[config.mk]
export PLATFORM = ihp-sg13g2
export DESIGN_NAME = alu_sequencer
export DESIGN_NICKNAME = d
export VERILOG_FILES = /design/src/rtl/alu_pkg.sv /design/src/rtl/alu_ctl_decode.sv /design/src/rtl/alu_sequencer.sv
export SDC_FILE = /design/constraint.sdc
export NUM_CORES = 1
export LEC_CHECK = 0
export BUFFER_PORTS_ARGS = -buffer_cell sg13g2_buf_2
export CAP_MARGIN = 30
export CORE_UTILIZATION = 40
export DETAILED_ROUTE_END_ITERATION = 8
export PLACE_DENSITY_LB_ADDON = 0.2
export SYNTH_ARGS = -nofsm -noshare
export SYNTH_HDL_FRONTEND = slang
export SYNTH_SLANG_ARGS = --single-unit
export TNS_END_PERCENT = 30
[constraint.sdc]
create_clock -name clk -period 2.8 [get_ports clk]
set_input_delay 0.42 -clock clk [delete_from_list [all_inputs] [get_ports clk]]
set_output_delay 0.42 -clock clk [all_outputs]
set_load 0.01 [all_outputs]
[src/rtl/alu_pkg.sv]
// Shared definitions for the ALU sequencer: ALU control codes, ALUOp and
// funct encodings, the sequencer state enum and the decoded-op record.
// Subtract is always issued as add with an inverted B operand and carry-in
// of 1, so the ALU's own subtract code (0110) has no constant here.
package alu_pkg;

  localparam logic [3:0] CNTL_AND = 4'b0000;
  localparam logic [3:0] CNTL_OR  = 4'b0001;
  localparam logic [3:0] CNTL_ADD = 4'b0010;
  localparam logic [3:0] CNTL_XOR = 4'b0011;
  localparam logic [3:0] CNTL_NOR = 4'b1100;

  localparam logic [1:0] ALUOP_ADD   = 2'b00;
  localparam logic [1:0] ALUOP_SUB   = 2'b01;
  localparam logic [1:0] ALUOP_RTYPE = 2'b10;
  localparam logic [1:0] ALUOP_BAD   = 2'b11;

  localparam logic [5:0] FUNCT_ADD  = 6'b100000;
  localparam logic [5:0] FUNCT_ADDU = 6'b100001;
  localparam logic [5:0] FUNCT_SUB  = 6'b100010;
  localparam logic [5:0] FUNCT_SUBU = 6'b100011;
  localparam logic [5:0] FUNCT_AND  = 6'b100100;
  localparam logic [5:0] FUNCT_OR   = 6'b100101;
  localparam logic [5:0] FUNCT_XOR  = 6'b100110;
  localparam logic [5:0] FUNCT_NOR  = 6'b100111;
  localparam logic [5:0] FUNCT_SLT  = 6'b101010;

  typedef enum logic [1:0] {
    ST_IDLE = 2'd0,
    ST_LO   = 2'd1,
    ST_HI   = 2'd2,
    ST_RESP = 2'd3
  } state_t;

  typedef struct packed {
    logic [3:0] cntl;
    logic       invert_b;
    logic       carry_init;
    logic       is_slt;
    logic       ov_en;
    logic       is_logic;
    logic       illegal;
  } dec_op_t;

endpackage

[src/rtl/alu_ctl_decode.sv]
// Combinational decode of ALUOp/funct/wide into the ALU control record.
// Ports:
//   aluop  in  2   MIPS ALUOp
//   funct  in  6   MIPS funct field (used when aluop = R-type)
//   wide   in  1   64-bit two-pass request
//   op     out     decoded op (control code, B inversion, carry-in, flags)
import alu_pkg::*;

module alu_ctl_decode #(
  parameter bit WIDE_EN = 1'b1
) (
  input  logic [1:0] aluop,
  input  logic [5:0] funct,
  input  logic       wide,
  output dec_op_t    op
);

  always_comb begin
    op      = '0;
    op.cntl = CNTL_ADD;
    case (aluop)
      ALUOP_ADD: op.ov_en = 1'b1;
      // aluop 01 is the unsigned-style subtract: never reports overflow
      ALUOP_SUB: begin
        op.invert_b   = 1'b1;
        op.carry_init = 1'b1;
      end
      ALUOP_RTYPE: begin
        case (funct)
          FUNCT_ADD:  op.ov_en = 1'b1;
          FUNCT_ADDU: op.ov_en = 1'b0;
          FUNCT_SUB: begin
            op.invert_b   = 1'b1;
            op.carry_init = 1'b1;
            op.ov_en      = 1'b1;
          end
          FUNCT_SUBU: begin
            op.invert_b   = 1'b1;
            op.carry_init = 1'b1;
          end
          FUNCT_AND: begin
            op.cntl     = CNTL_AND;
            op.is_logic = 1'b1;
          end
          FUNCT_OR: begin
            op.cntl     = CNTL_OR;
            op.is_logic = 1'b1;
          end
          FUNCT_XOR: begin
            op.cntl     = CNTL_XOR;
            op.is_logic = 1'b1;
          end
          FUNCT_NOR: begin
            op.cntl     = CNTL_NOR;
            op.is_logic = 1'b1;
          end
          // slt runs as a subtract; the sign-corrected MSB becomes the result
          FUNCT_SLT: begin
            op.invert_b   = 1'b1;
            op.carry_init = 1'b1;
            op.is_slt     = 1'b1;
          end
          default: op.illegal = 1'b1;
        endcase
      end
      ALUOP_BAD: op.illegal = 1'b1;
    endcase
    if (wide && (op.is_slt || !WIDE_EN)) op.illegal = 1'b1;
  end

endmodule

[src/rtl/alu_sequencer.sv]
// Sequencer between EX-stage issue and the 32-bit ALU. Accepts one request,
// issues one (narrow) or two chained (wide) ALU passes, and returns a
// masked result with clean flags over a valid/ready handshake.
// Ports:
//   clk, rst_n                  clock, synchronous active-low reset
//   req_valid/req_ready         request handshake
//   req_aluop/funct/wide/a/b    request fields, sampled only on accept
//   alu_a/b/cntl/carry_in       registered ALU drive (B pre-inverted for sub)
//   alu_out/zero/carry_out/overflow   ALU results (flags may float on logic ops)
//   rsp_valid/rsp_ready         response handshake
//   rsp_result/zero/carry/overflow/illegal   response, held until taken
//
// state   | meaning
// IDLE    | req_ready=1, waiting for a request
// LO      | ALU computing low word; capture it, issue high word if wide
// HI      | ALU computing high word with chained carry; capture it
// RESP    | rsp_valid=1, response held until rsp_ready
import alu_pkg::*;

module alu_sequencer #(
  parameter bit WIDE_EN = 1'b1
) (
  input  logic        clk,
  input  logic        rst_n,
  input  logic        req_valid,
  output logic        req_ready,
  input  logic [1:0]  req_aluop,
  input  logic [5:0]  req_funct,
  input  logic        req_wide,
  input  logic [63:0] req_a,
  input  logic [63:0] req_b,
  output logic [31:0] alu_a,
  output logic [31:0] alu_b,
  output logic [3:0]  alu_cntl,
  output logic        alu_carry_in,
  input  logic [31:0] alu_out,
  input  logic        alu_zero,
  input  logic        alu_carry_out,
  input  logic        alu_overflow,
  output logic        rsp_valid,
  input  logic        rsp_ready,
  output logic [63:0] rsp_result,
  output logic        rsp_zero,
  output logic        rsp_carry,
  output logic        rsp_overflow,
  output logic        rsp_illegal
);

  state_t      state;
  dec_op_t     dec;
  logic        wide_q, is_slt_q, is_logic_q, ov_en_q;
  logic [31:0] a_hi_q, b_hi_q;
  logic        carry_clean, ov_clean, slt_bit;

  alu_ctl_decode #(.WIDE_EN(WIDE_EN)) u_decode (
    .aluop (req_aluop),
    .funct (req_funct),
    .wide  (req_wide),
    .op    (dec)
  );

  // AND-gating keeps a floating ALU flag from ever reaching a register
  assign carry_clean = alu_carry_out & ~is_logic_q;
  assign ov_clean    = alu_overflow & ov_en_q;
  assign slt_bit     = alu_out[31] ^ alu_overflow;

  always_ff @(posedge clk) begin
    if (!rst_n) begin
      state        <= ST_IDLE;
      wide_q       <= 1'b0;
      is_slt_q     <= 1'b0;
      is_logic_q   <= 1'b0;
      ov_en_q      <= 1'b0;
      a_hi_q       <= '0;
      b_hi_q       <= '0;
      req_ready    <= 1'b0;
      alu_a        <= '0;
      alu_b        <= '0;
      alu_cntl     <= 4'b0000;
      alu_carry_in <= 1'b0;
      rsp_valid    <= 1'b0;
      rsp_result   <= '0;
      rsp_zero     <= 1'b0;
      rsp_carry    <= 1'b0;
      rsp_overflow <= 1'b0;
      rsp_illegal  <= 1'b0;
    end else begin
      case (state)
        ST_IDLE: begin
          req_ready <= 1'b1;
          if (req_valid && req_ready) begin
            req_ready    <= 1'b0;
            wide_q       <= req_wide;
            is_slt_q     <= dec.is_slt;
            is_logic_q   <= dec.is_logic;
            ov_en_q      <= dec.ov_en;
            a_hi_q       <= req_a[63:32];
            b_hi_q       <= dec.invert_b ? ~req_b[63:32] : req_b[63:32];
            rsp_result   <= '0;
            rsp_zero     <= 1'b0;
            rsp_carry    <= 1'b0;
            rsp_overflow <= 1'b0;
            rsp_illegal  <= dec.illegal;
            if (dec.illegal) begin
              rsp_valid <= 1'b1;
              state     <= ST_RESP;
            end else begin
              alu_a        <= req_a[31:0];
              alu_b        <= dec.invert_b ? ~req_b[31:0] : req_b[31:0];
              alu_cntl     <= dec.cntl;
              alu_carry_in <= dec.carry_init;
              state        <= ST_LO;
            end
          end
        end
        ST_LO: begin
          rsp_result[31:0] <= alu_out;
          rsp_zero         <= alu_zero;
          rsp_carry        <= carry_clean;
          rsp_overflow     <= ov_clean;
          if (wide_q) begin
            alu_a        <= a_hi_q;
            alu_b        <= b_hi_q;
            alu_carry_in <= carry_clean;
            state        <= ST_HI;
          end else begin
            rsp_valid <= 1'b1;
            state     <= ST_RESP;
            if (is_slt_q) begin
              rsp_result   <= {63'b0, slt_bit};
              rsp_zero     <= ~slt_bit;
              rsp_carry    <= 1'b0;
              rsp_overflow <= 1'b0;
            end
          end
        end
        ST_HI: begin
          rsp_result[63:32] <= alu_out;
          rsp_zero          <= rsp_zero & alu_zero;
          rsp_carry         <= carry_clean;
          rsp_overflow      <= ov_clean;
          rsp_valid         <= 1'b1;
          state             <= ST_RESP;
        end
        ST_RESP: begin
          if (rsp_ready) begin
            rsp_valid <= 1'b0;
            req_ready <= 1'b1;
            state     <= ST_IDLE;
          end
        end
        default: state <= ST_IDLE;
      endcase
    end
  end

endmodule

# Word-level counts from Yosys, hierarchy flattened
# Index checks and enable logic that the tools add are counted.
totals:
  ff_bits: 209
  in_bits: 176
  out_inout_bits: 139
op_classes:
  n_mux: 55
  reduce_logical: 20
  n_bitwise: 9
  n_eq_ne: 22
op_table:
  columns: ["cell", "n"]
  rows:
  - ["two-way mux 32 bit", 8]
  - ["two-way mux 64 bit", 3]
  - ["case mux 32 bit (2 select lines)", 3]
  - ["case mux 32 bit (3 select lines)", 1]
  - ["inverter 32 bit", 2]
  - ["== test 6 bit (second input constant)", 9]
  - ["two-way mux 1 bit", 24]
  - ["case mux 4 bit (4 select lines)", 1]
  - ["!= test 2 bit (second input constant)", 7]
  - ["AND reduction 4 bit", 3]
  - ["AND reduction 2 bit", 5]
  - ["case mux 1 bit (3 select lines)", 3]
  - ["OR reduction 9 bit", 1]
  - ["== test 2 bit (second input constant)", 4]
  - ["two-way mux 2 bit", 4]
  - ["case mux 1 bit (2 select lines)", 4]
  - ["case mux 2 bit (4 select lines)", 1]
  - ["== test 2 x 1 -> 1 bit (second input constant)", 2]
  - ["zero test 2 bit", 2]
  - ["two-way mux 4 bit", 1]
  - ["case mux 1 bit (4 select lines)", 1]
  - ["case mux 2 bit (2 select lines)", 1]
  - ["nonzero test 2 bit", 2]
  - ["OR reduction 4 bit", 1]
  - ["other kinds (8)", 13]

# Depth between registers and ports, before layout
# Gate-level depths: netlist of run 1.
depth:
  ltp_word: 8
  mapped_depth: 10

# Modules after synthesis
# From an unflattened synthesis of run 1, not the netlist that was laid out.
hier_totals:
  cells_unflattened: 1049
  area_unflattened_um2: 19258.6
by_module_without_submodules:
  columns: ["module", "instances", "seq_area_each_um2", "cells_each", "area_per_inst_um2"]
  rows:
  - ["alu_sequencer", 1, 10238.7, 1025, 19022.7]
  - ["alu_ctl_decode", 1, 0.0, 24, 235.9]

# Least setup slack after synthesis of run 1
# OpenSTA, ideal clock, no wires.
synth_timing:
  path_kind: "input port to flip-flop"
  startpoint: "input port req_funct[0]"
  endpoint: "register alu_b[10]"
  slack_ps: 1401
  stages: 9
  arrival_time_ps: 1261
  path_buffers: 4
  path_cell_list: "buf_8 -> nand3b_1 -> or4_1 -> nand4_1 -> buf_8 -> nand2_2 -> buf_8 -> buf_16 -> a221oi_1"
synth_between:
  elab_chain_len: 8
  elab_cells_between_ends: 25
  cone_classes: "eq/ne: 10; mux: 11; reduce/logical: 4"
synth_rtl:
  columns: ["element", "line_no", "text"]
  rows:
  - ["from (decl)", "alu_sequencer.sv:28", "input logic [5:0] req_funct,"]
  - ["== test 6 bit", "alu_ctl_decode.sv:29", "case (funct)"]
  - ["OR reduction 3 bit (no source line)", null, null]
  - ["two-way mux 2 bit", "alu_ctl_decode.sv:29", null]
  - ["case mux 2 bit (2 select lines)", "alu_ctl_decode.sv:21", "case (aluop)"]
  - ["two-way mux 32 bit", "alu_sequencer.sv:109", "alu_b <= dec.invert_b ? ~req_b[31:0] : req_b[31:0];"]
  - ["two-way mux 32 bit", "alu_sequencer.sv:104", "if (dec.illegal) begin"]
  - ["two-way mux 32 bit", "alu_sequencer.sv:91", "if (req_valid && req_ready) begin"]
  - ["case mux 32 bit (2 select lines)", "alu_sequencer.sv:88", "case (state)"]
  - ["to (signal assigned)", "alu_sequencer.sv:109", null]
  - ["to (signal assigned)", "alu_sequencer.sv:123", "alu_b <= b_hi_q;"]
  - ["to (decl)", "alu_sequencer.sv:33", "output logic [31:0] alu_b,"]
# Several ways; a longest one is shown, not always the timed one. The select of a mux whose other input is x is not followed.
# A chain may end at the register's enable or synchronous reset.

# Worst setup path in the final report of run 1
layout_timing:
  startpoint: "register state[0]"
  endpoint: "register alu_b[6]"
layout_between:
  elab_chain_len: 3
  elab_cells_between_ends: 8
  cone_classes: "eq/ne: 4; mux: 1; reduce/logical: 3"
layout_rtl:
  columns: ["element", "line_no", "text"]
  rows:
  - ["from (decl)", "alu_sequencer.sv:49", "state_t state;"]
  - ["from (signal assigned)", "alu_sequencer.sv:69", "state <= ST_IDLE;"]
  - ["from (signal assigned)", "alu_sequencer.sv:106", "state <= ST_RESP;"]
  - ["from (signal assigned)", "alu_sequencer.sv:112", "state <= ST_LO;"]
  - ["== test 2 x 1 -> 1 bit / zero test 2 bit (equally long branches)", "alu_sequencer.sv:88", null]
  - ["!= test 2 bit (no source line) / nonzero test 2 bit (equally long branches)", null, null]
  - ["AND reduction 4 bit (no source line)", null, null]
# Several ways; a longest one is shown, not always the timed one.

==> results of run 1 <==
## synthesized netlist by cell type (33+ instances only)
master / number
a21oi_1: 77
a221oi_1: 33
a22oi_1: 68
and2_1: 39
buf_1: 60
dfrbpq_1: 208
inv_1: 37
mux2_1: 36
nand2_1: 81
nand3_1: 67
nand3b_1: 33
nor2_1: 79
nor3_1: 81
o21ai_1: 69
xnor2_1: 34
## final cells by class
| type | instances | area [µm²] | share of cell area |
|---|---|---|---|
| Timing Repair Buffer | 461 | 3930 | 0.158 |
| Multi-Input combinational cell | 747 | 7600 | 0.306 |
| Sequential cell | 208 | 10200 | 0.410 |
| Tie cell | 208 | 1510 | 0.0608 |
| Inverter | 37 | 201 | 0.00811 |
| Clock buffer | 33 | 1390 | 0.0559 |
## metal layers
layer	up-vias	part of all wire	GRT usage
Metal2	4234	0.52	0.220
Metal3	124	0.47	0.154
Metal5	-	0.000021	0
Metal1	5012	-	-
Metal4	2	0.013	0
## worst max path at each step
stage | depth (start not counted) | slack (ps) | to | startpoint
final | 8 | 960 | alu_b[6] | state[0]
after global routing | 8 | 720 | rsp_result[47] | state[0]
after CTS | 8 | 960 | rsp_result[10] | state[0]
after detailed placement | 9 | 900 | alu_a[11] | req_funct[4]
after global placement | 9 | 920 | alu_a[9] | req_funct[4]
after floorplan | 9 | 1400 | alu_b[10] | req_funct[0]
## per-stage QoR
step           instances  hold slack [ps]   util  power (mW)
3_3_place_gp        1661              274  0.495        5.49
3_5_place_dp        1661              279  0.495        5.51
4_1_cts             1694              260  0.524        7.94
2_1_floorplan       1321              265      -        5.17
6_report            1694              284  0.524        7.90
5_1_grt             1694              264  0.524        8.19
## registers in the layout, summed over array words and instances (netlist names), 2 cells and up
name	cells
b_hi_q	32
alu_b	32
alu_cntl	3
alu_a	32
a_hi_q	32
rsp_result	64
state	2
## logic make-up (layout without fill, tap and decap cells)
logic type	after synthesis	in the layout	share of synthesized area
multiplexers	36	36	0.0336
buffers and inverters	158	531	0.0832
other	1	208	0.000374
AO/OA/AOI/OAI	249	249	0.132
flip-flops	208	208	0.525
AND/OR/NAND/NOR	428	428	0.200
XOR/XNOR	34	34	0.0254
## report_power, final
part | switching, mW | internal [mW]
sequential | 0.0785 | 4.34
clock | 0.849 | 1.57
combinational | 0.623 | 0.435
total | 1.55 | 6.35
## critical path, stage by stage (launching register included)
cell and delay [ps]:
dfrbpq_1 190, buf_1 140, nand2b_1 230, buf_1 220, buf_1 200, buf_1 210, buf_1 200, nand3_1 140
a221oi_1 170
==> impl_metrics.ini, run 1 <==
[run_status]
status = complete, no violations

[route]
post_drt_via_cell_ratio = 5.53
wl_per_cell_um = 27.6
drc = 0
drt_iter0_markers = 566
route.metal3.wl_um = 22000
drtPass1Iterations = 5
vias = 9372
wirelength_metal2_um = 24200
ant_nets = 0
drt_wl_total_um = 46800
dr_wl_metal4_um = 629

[layout]
fillCellCount = 2729
design_area_um2 = 24800
areaGrowthSynthToFinish_pct = 27.9
mostFrequentLayoutCells = buf_2 (315), dfrbpq_1 (208), tiehi (208)
drive_gt1_frac = 0.221
final_nets = 1870
antenna_cells = 0
layout_commonest_cell = buf_2

[setup_path]
cp-start-kind = flip-flop
cp.arrival_ps = 1990
rr_worst_depth = 8
crit_required_ps = 2950
end_kind = flip-flop
cp_max_fo = 8
path_class = flip-flop to flip-flop
r2r-start = state[0]
timing.rr.end = alu_b[6]
r2r_setup_slack_ps = 960

[clock_tree]
post_cts_resized = 0
h-tree-depth = 2
clock_sink_count = 208
clkTransAtPathRegs_ps = 30
insertion_delay_ps = 310
cts_setup_buffers = 0
cts_hold_buffers = 0
cts_made_buffers = 31
cts_tree = done
clock-root-buffer = buf_8
clk_path_buf_depth = 3

[yosys]
ys_types = 34
postSynthAreaPerCell_um2 = 17.4
synth_ff_type = dfrbpq_1
ys_top_cells_by_area = dfrbpq_1 (52%), a22oi_1 (3.8%), nor3_1 (3.8%)
synth_top_area_frac = 0.525
synth_seq_cells = 208
syn_inst = 1114
ys_warn_count = 1
synth_top_area_cell = dfrbpq_1
ys_seq_area_frac = 0.525
synth_area_um2 = 19400

[power_and_ir_drop]
ir_drop_mv = 8.97
leakagePower_nw = 1540
power_density_nw_per_um2 = 318

[grt]
grt_pass1_vias = 9956
grt_pass1_wl_um = 70100
grt_max_degree = 9
gr-usage-all-layers = 0.0920
overflow = 0
antenna_found_initial = 0

[timing]
finClkSkew_ps = 12.4
fin_ws_ps = 956
period_needed_ps = 1840
worstMarginPinSlew_ps = 464
setup_viol_count_final = 0
rsz0062_at_grt = no
slew_violations = 0
drv_fanout = 0
fmax_mhz = 542
final.setup.tns_ps = 0
hold_viol_final = 0
relSlewSlack = 0.815
fin_crit_sh = 0.658

[place]
gp_congestion = 0.592
dpl-instance-area_um2 = 23400
port_buffers = 314
dpl.hpwl_um = 38400
place_ws_ps = 898

[min_path]
holdPathStages = 2
hold_start = b_hi_q[23]
holdPathEnd = b_hi_q[23]
hp-class = flip-flop to flip-flop

[job]
maxCapViolCount = 0

[floorplanning]
die-area_um2 = 65200
rows = 57
die_w_um = 255
die_h_um = 255
initial_utilization = 0.410
pin_count = 315
taps = 0
core_um2 = 47400
Note: power is estimated with default switching activity, not from simulation.
==> run 2, diff against run 1 <==
clock period = 1.65 ns   (was 2.8 ns; I/O delays follow)
==> run 2 against run 1 <==
Highest routed layer unchanged; sequential power up 70%; worst hold slack worse by 170 ps; critical path depth unchanged; register-to-register slack worse by 780 ps; clock skew down 3.0 ps; flip-flop and latch count unchanged; largest cell class unchanged; first-iteration DRC count down 24%; utilization up 0.61 points; critical path type unchanged; total power up 71%.
==> impl_metrics.ini, run 2 (same netlist as run 1, synthesis figures left out) <==
[run_status]
status = complete, no violations

[floorplanning]
die-area_um2 = 65200
initial_utilization = 0.410
taps = 0
rows = 57
pin_count = 315
die_w_um = 255
die_h_um = 255
core_um2 = 47400

[power_and_ir_drop]
leakagePower_nw = 1520
swShare = 0.200
switching_power_mw = 2.70
pwr-share-clk = 0.308
combPwrFrac = 0.137
power_density_nw_per_um2 = 538
internal_power_mw = 10.8
pwr-share-seq = 0.555
ir_drop_mv = 10.5

[setup_path]
r2r-start = state[1]
cp_slowest_cell = dfrbpq_1
path_class = flip-flop to flip-flop
cp-start-kind = flip-flop
crit_chain = nor2_2 > and2_1 > a22oi_1 > buf_8 > buf_2 > buf_1 > nor3_1 > nor3_1
crit_path_start = state[1]
crit_top_cell = nor3_1
cp_max_fo = 8
cp_slowest_stage_delay_ps = 260
r2r_setup_slack_ps = 180
timing.rr.end = alu_a[15]
crit_required_ps = 1820
end_kind = flip-flop
cp.arrival_ps = 1640
rr_worst_depth = 8
endpoint = alu_a[15]

[clock_tree]
insertion_delay_ps = 300
h-tree-depth = 2
clock-root-buffer = buf_8
clock_sink_count = 208
cts_made_buffers = 31
clkTransAtPathRegs_ps = 30
cts_tree = done
clk_path_buf_depth = 3

[timing]
finClkSkew_ps = 9.34
hold_viol_final = 0
fin_crit_sh = 0.890
final.setup.tns_ps = 0
period_needed_ps = 1470
worstMarginPinSlew_ps = 249
slew_violations = 0
fmax_mhz = 681
relSlewSlack = 0.901
rsz0062_at_grt = no
drv_fanout = 0
setup_viol_count_final = 0

[layout]
mostFrequentLayoutCells = buf_2 (336), dfrbpq_1 (208), tiehi (208)
top_register = rsp_result
areaGrowthSynthToFinish_pct = 29.3
largest_reg_flops = 64
layout_commonest_cell = buf_2
final_nets = 1894
utilization = 0.530
drive_gt1_frac = 0.234
antenna_cells = 0

[grt]
grt_max_degree = 9
grt_pass1_vias = 10000
grt_pass1_wl_um = 71900
gr-usage-all-layers = 0.0950
antenna_found_initial = 0
overflow = 0

[route]
wirelength_metal2_um = 24900
route.metal3.wl_um = 22500
wl_per_cell_um = 28.1
drt_wl_total_um = 48300
drt_iter0_markers = 432
drc = 0
post_drt_via_cell_ratio = 5.52
drtPass1Iterations = 4
dr_wl_metal4_um = 925
ant_nets = 0
top_layer = Metal5
vias = 9477

[min_path]
hp-class = input port to flip-flop

[job]
maxCapViolCount = 0

[place]
port_buffers = 314
dpl.hpwl_um = 39300
gp_congestion = 0.601
-- run 2: worst min path at each step --
stage,from,to,slack [ps],depth (start not counted)
6_report,req_a[55],a_hi_q[23],110,3
5_1_grt,req_a[36],a_hi_q[4],80,3
4_1_cts,req_a[36],a_hi_q[4],80,3
3_5_place_dp,b_hi_q[13],b_hi_q[13],280,2
3_3_place_gp,b_hi_q[10],b_hi_q[10],270,2
2_1_floorplan,b_hi_q[0],b_hi_q[0],270,2
-- run 2: metal layers --
metal	track usage	vias up
Metal1	-	5061
Metal2	0.226	4280
Metal3	0.159	134
Metal4	0.00199	2
Metal5	0	-
-- run 2: metrics by stage --
stage	instances	worst slack (ps)	hold slack, ps	power [mW]	cell area (µm²)
floorplan	1321	424	265	8.77	20900
global placement	1683	52.1	275	9.39	23700
detailed placement	1683	31.9	280	9.42	23700
CTS	1716	11.1	84.4	13.6	25100
global route	1718	16.9	77.8	14.0	25100
finish	1718	181	112	13.5	25100
-- run 2: layout make-up --
cell class	instances	area (µm²)
clock buffers	33	1390
tie cells	208	1510
fillers	2713	22300
inverters	37	201
flip-flops and latches	208	10200
multi-input cells	747	7610
repair buffers	485	4220
-- run 2: what timing repair did --
item                                    4_1_cts  5_1_grt
gates resized for setup                       0        1
setup buffers                                 0        2
hold buffers                                  0        0
endpoints found under the setup margin        0       15
-- run 2: worst max-delay path, delay by kind of cell, from the launching register on --
family	cells	cell delay, ps
AND/OR/NAND/NOR	4	410
flip-flops	1	260
buffers and inverters	3	430
AO/OA/AOI/OAI	1	240
-- run 2: power groups by stage --
stage / Sequential [mW] / Combinational [mW] / Clock (mW)
after floorplan: 7.57 / 1.20 / 0
after global placement: 7.56 / 1.83 / 0
after detailed placement: 7.56 / 1.85 / 0
after CTS: 7.51 / 1.86 / 4.21
after global routing: 7.53 / 2.06 / 4.40
final: 7.50 / 1.86 / 4.16
==> run 3, diff against run 2 <==
ABC_AREA = 1   (was default)
==> run 3 against run 2 <==
Area after synthesis up 3.4%; critical path type unchanged; combinational power up 62%; flip-flop and latch count unchanged; first-iteration DRC count down 21%; utilization up 0.29 points; maximum frequency up 2.8%; clock power down 1%; via count down 0.52%; highest routed layer is now Metal4; largest power group unchanged; critical endpoint is now alu_a[27]; non-clock buffer count down 16; die area up 3.0%.
==> impl_metrics.ini, run 3 <==
[grt]
grt_use_metal4 = 0
grt_pass1_wl_um = 68200
grt_use_metal2 = 0.204
grt_pass1_vias = 10100
grt_max_degree = 9
grtUsagemetal3 = 0.152
overflow = 0
busiest_layer = Metal2
gr-usage-all-layers = 0.0877
antenna_found_initial = 0

[yosys]
ys_top_cells_by_area = dfrbpq_1 (51%), nand2_1 (8.4%), a21oi_1 (7.9%)
synthTopCellsByCount = nand2_1 (233), dfrbpq_1 (208), a21oi_1 (175), nand2_2 (117), inv_1 (114)
synth_seq_cells = 208
ys_warn_count = 1
synth_top_area_cell = dfrbpq_1
synth_most_common_cell = nand2_1
synth_ff_type = dfrbpq_1
ys_seq_area_frac = 0.507
synth_top_area_frac = 0.507
syn_inst = 1290
postSynthAreaPerCell_um2 = 15.6
ys_types = 29
synth_area_um2 = 20100

[route]
drt_iter0_markers = 342
drtPass1Iterations = 4
wl_per_cell_um = 24.0
post_drt_via_cell_ratio = 4.93
vias = 9428
drc = 0
ant_nets = 0
drt_wl_total_um = 45800

[clock_tree]
cts_tree = done
clk_path_buf_depth = 3
clock-root-buffer = buf_8
cts_setup_buffers = 0
post_cts_resized = 0
clkTransAtPathRegs_ps = 30
clock_sink_count = 208
cts_hold_buffers = 0
h-tree-depth = 2
cts_made_buffers = 31
insertion_delay_ps = 310

[timing]
finClkSkew_ps = 12.8
fin_crit_sh = 0.866
setup_viol_count_final = 0
slew_violations = 0
fmax_mhz = 700
fin_ws_ps = 221
period_needed_ps = 1430
rsz0062_at_grt = no
hold_slack_ps = 110
worstMarginPinSlew_ps = 297
drv_fanout = 0
relSlewSlack = 0.882
final.setup.tns_ps = 0
hold_viol_final = 0

[setup_path]
crit_required_ps = 1840
path_class = flip-flop to flip-flop
cp_max_fo = 8
crit_chain = inv_1 > nor2_1 > buf_4 > buf_2 > buf_1 > buf_1 > nand2b_1 > o21ai_1 > nand2_1 > nor2b_2
rr_worst_depth = 10
r2r-start = state[0]
crit_cells = 10
timing.rr.end = alu_a[27]
cp_slowest_stage_delay_ps = 210
cp_slowest_cell = dfrbpq_1
crit_buf_inv = 5
crit_family = buffers and inverters
cp-start-kind = flip-flop
r2r_setup_slack_ps = 220
cp.arrival_ps = 1610
crit_top_cell = buf_1
end_kind = flip-flop

[min_path]
holdPathStages = 3
hold_start = req_a[55]
hp-class = input port to flip-flop
holdPathEnd = a_hi_q[23]

[layout]
drive_gt1_frac = 0.280
mostFrequentLayoutCells = buf_2 (341), nand2_1 (233), dfrbpq_1 (208), tiehi (208), a21oi_1 (175)
final_cells = 1911
areaGrowthSynthToFinish_pct = 30.1
largest_reg_flops = 64
final_nets = 2087
layout_commonest_cell = buf_2
antenna_cells = 0
top_register = rsp_result
utilization = 0.533
design_area_um2 = 26100

[place]
dp_cells = 1878
dpl.hpwl_um = 37900
port_buffers = 314
place_ws_ps = 12.6
gp_congestion = 0.587
dpl-instance-area_um2 = 24800

[floorplanning]
initial_utilization = 0.410
taps = 0
die_h_um = 259
pin_count = 315
rows = 58
core_um2 = 49000
die-area_um2 = 67100
die_w_um = 259

[power_and_ir_drop]
power_mw = 15.2
leakagePower_nw = 1570
power_density_nw_per_um2 = 581
ir_drop_mv = 13.5

[job]
maxCapViolCount = 0

[run_status]
status = complete, no violations
-- run 3: changes by cell type after synthesis, moves of 42 or more --
| cell | previous run | this run |
|---|---|---|
| a22oi_1 | 68 | 1 |
| nor3_1 | 81 | 6 |
| nand3_1 | 67 | 16 |
| nor2b_1 | 7 | 52 |
| nand2_2 | 2 | 117 |
| o21ai_1 | 69 | 111 |
| a21oi_1 | 77 | 175 |
| nand2_1 | 81 | 233 |
| inv_1 | 37 | 114 |
-- run 3: layout make-up --
type,count,area [µm²]
Tie cell,208,1510
Sequential cell,208,10200
Timing Repair Buffer,469,4200
Inverter,118,657
Multi-Input combinational cell,875,8200
Fill cell,2867,22900
Clock buffer,33,1390
-- run 3: where the power goes --
group / switching (mW) / internal, mW
Clock: 1.45 / 2.67
Sequential: 0.247 / 7.80
Combinational: 1.71 / 1.32
Total: 3.40 / 11.8
-- run 3: worst reg2reg max path: stages, from the launching register on --
cell	delay, ps
dfrbpq_1	210
inv_1	60
nor2_1	60
buf_4	140
buf_2	130
buf_1	190
buf_1	210
nand2b_1	100
o21ai_1	50
nand2_1	70
nor2b_2	90
-- run 3: kinds of logic (layout without fill, tap and decap cells) --
logic type / after synthesis / count (layout) / share of synthesized area
AND/OR/NAND/NOR: 528 / 528 / 0.230
AO/OA/AOI/OAI: 287 / 287 / 0.130
flip-flops: 208 / 208 / 0.507
buffers and inverters: 206 / 620 / 0.0841
XOR/XNOR: 32 / 32 / 0.0231
multiplexers: 28 / 28 / 0.0253
other: 1 / 208 / 0.000361
-- run 3: routing by layer --
layer,wire length [µm],vias up
Metal1,-,5291
Metal2,23800,4056
Metal3,21600,81
Metal4,385,0
Metal5,0,-
-- run 3: worst max path at each step --
stage / from / endpoint
detailed placement: req_funct[4] / alu_a[12]
global route: state[0] / alu_a[3]
finish: state[0] / alu_a[27]
CTS: state[1] / b_hi_q[15]
global placement: req_funct[4] / alu_a[26]
floorplan: req_funct[4] / alu_a[25]
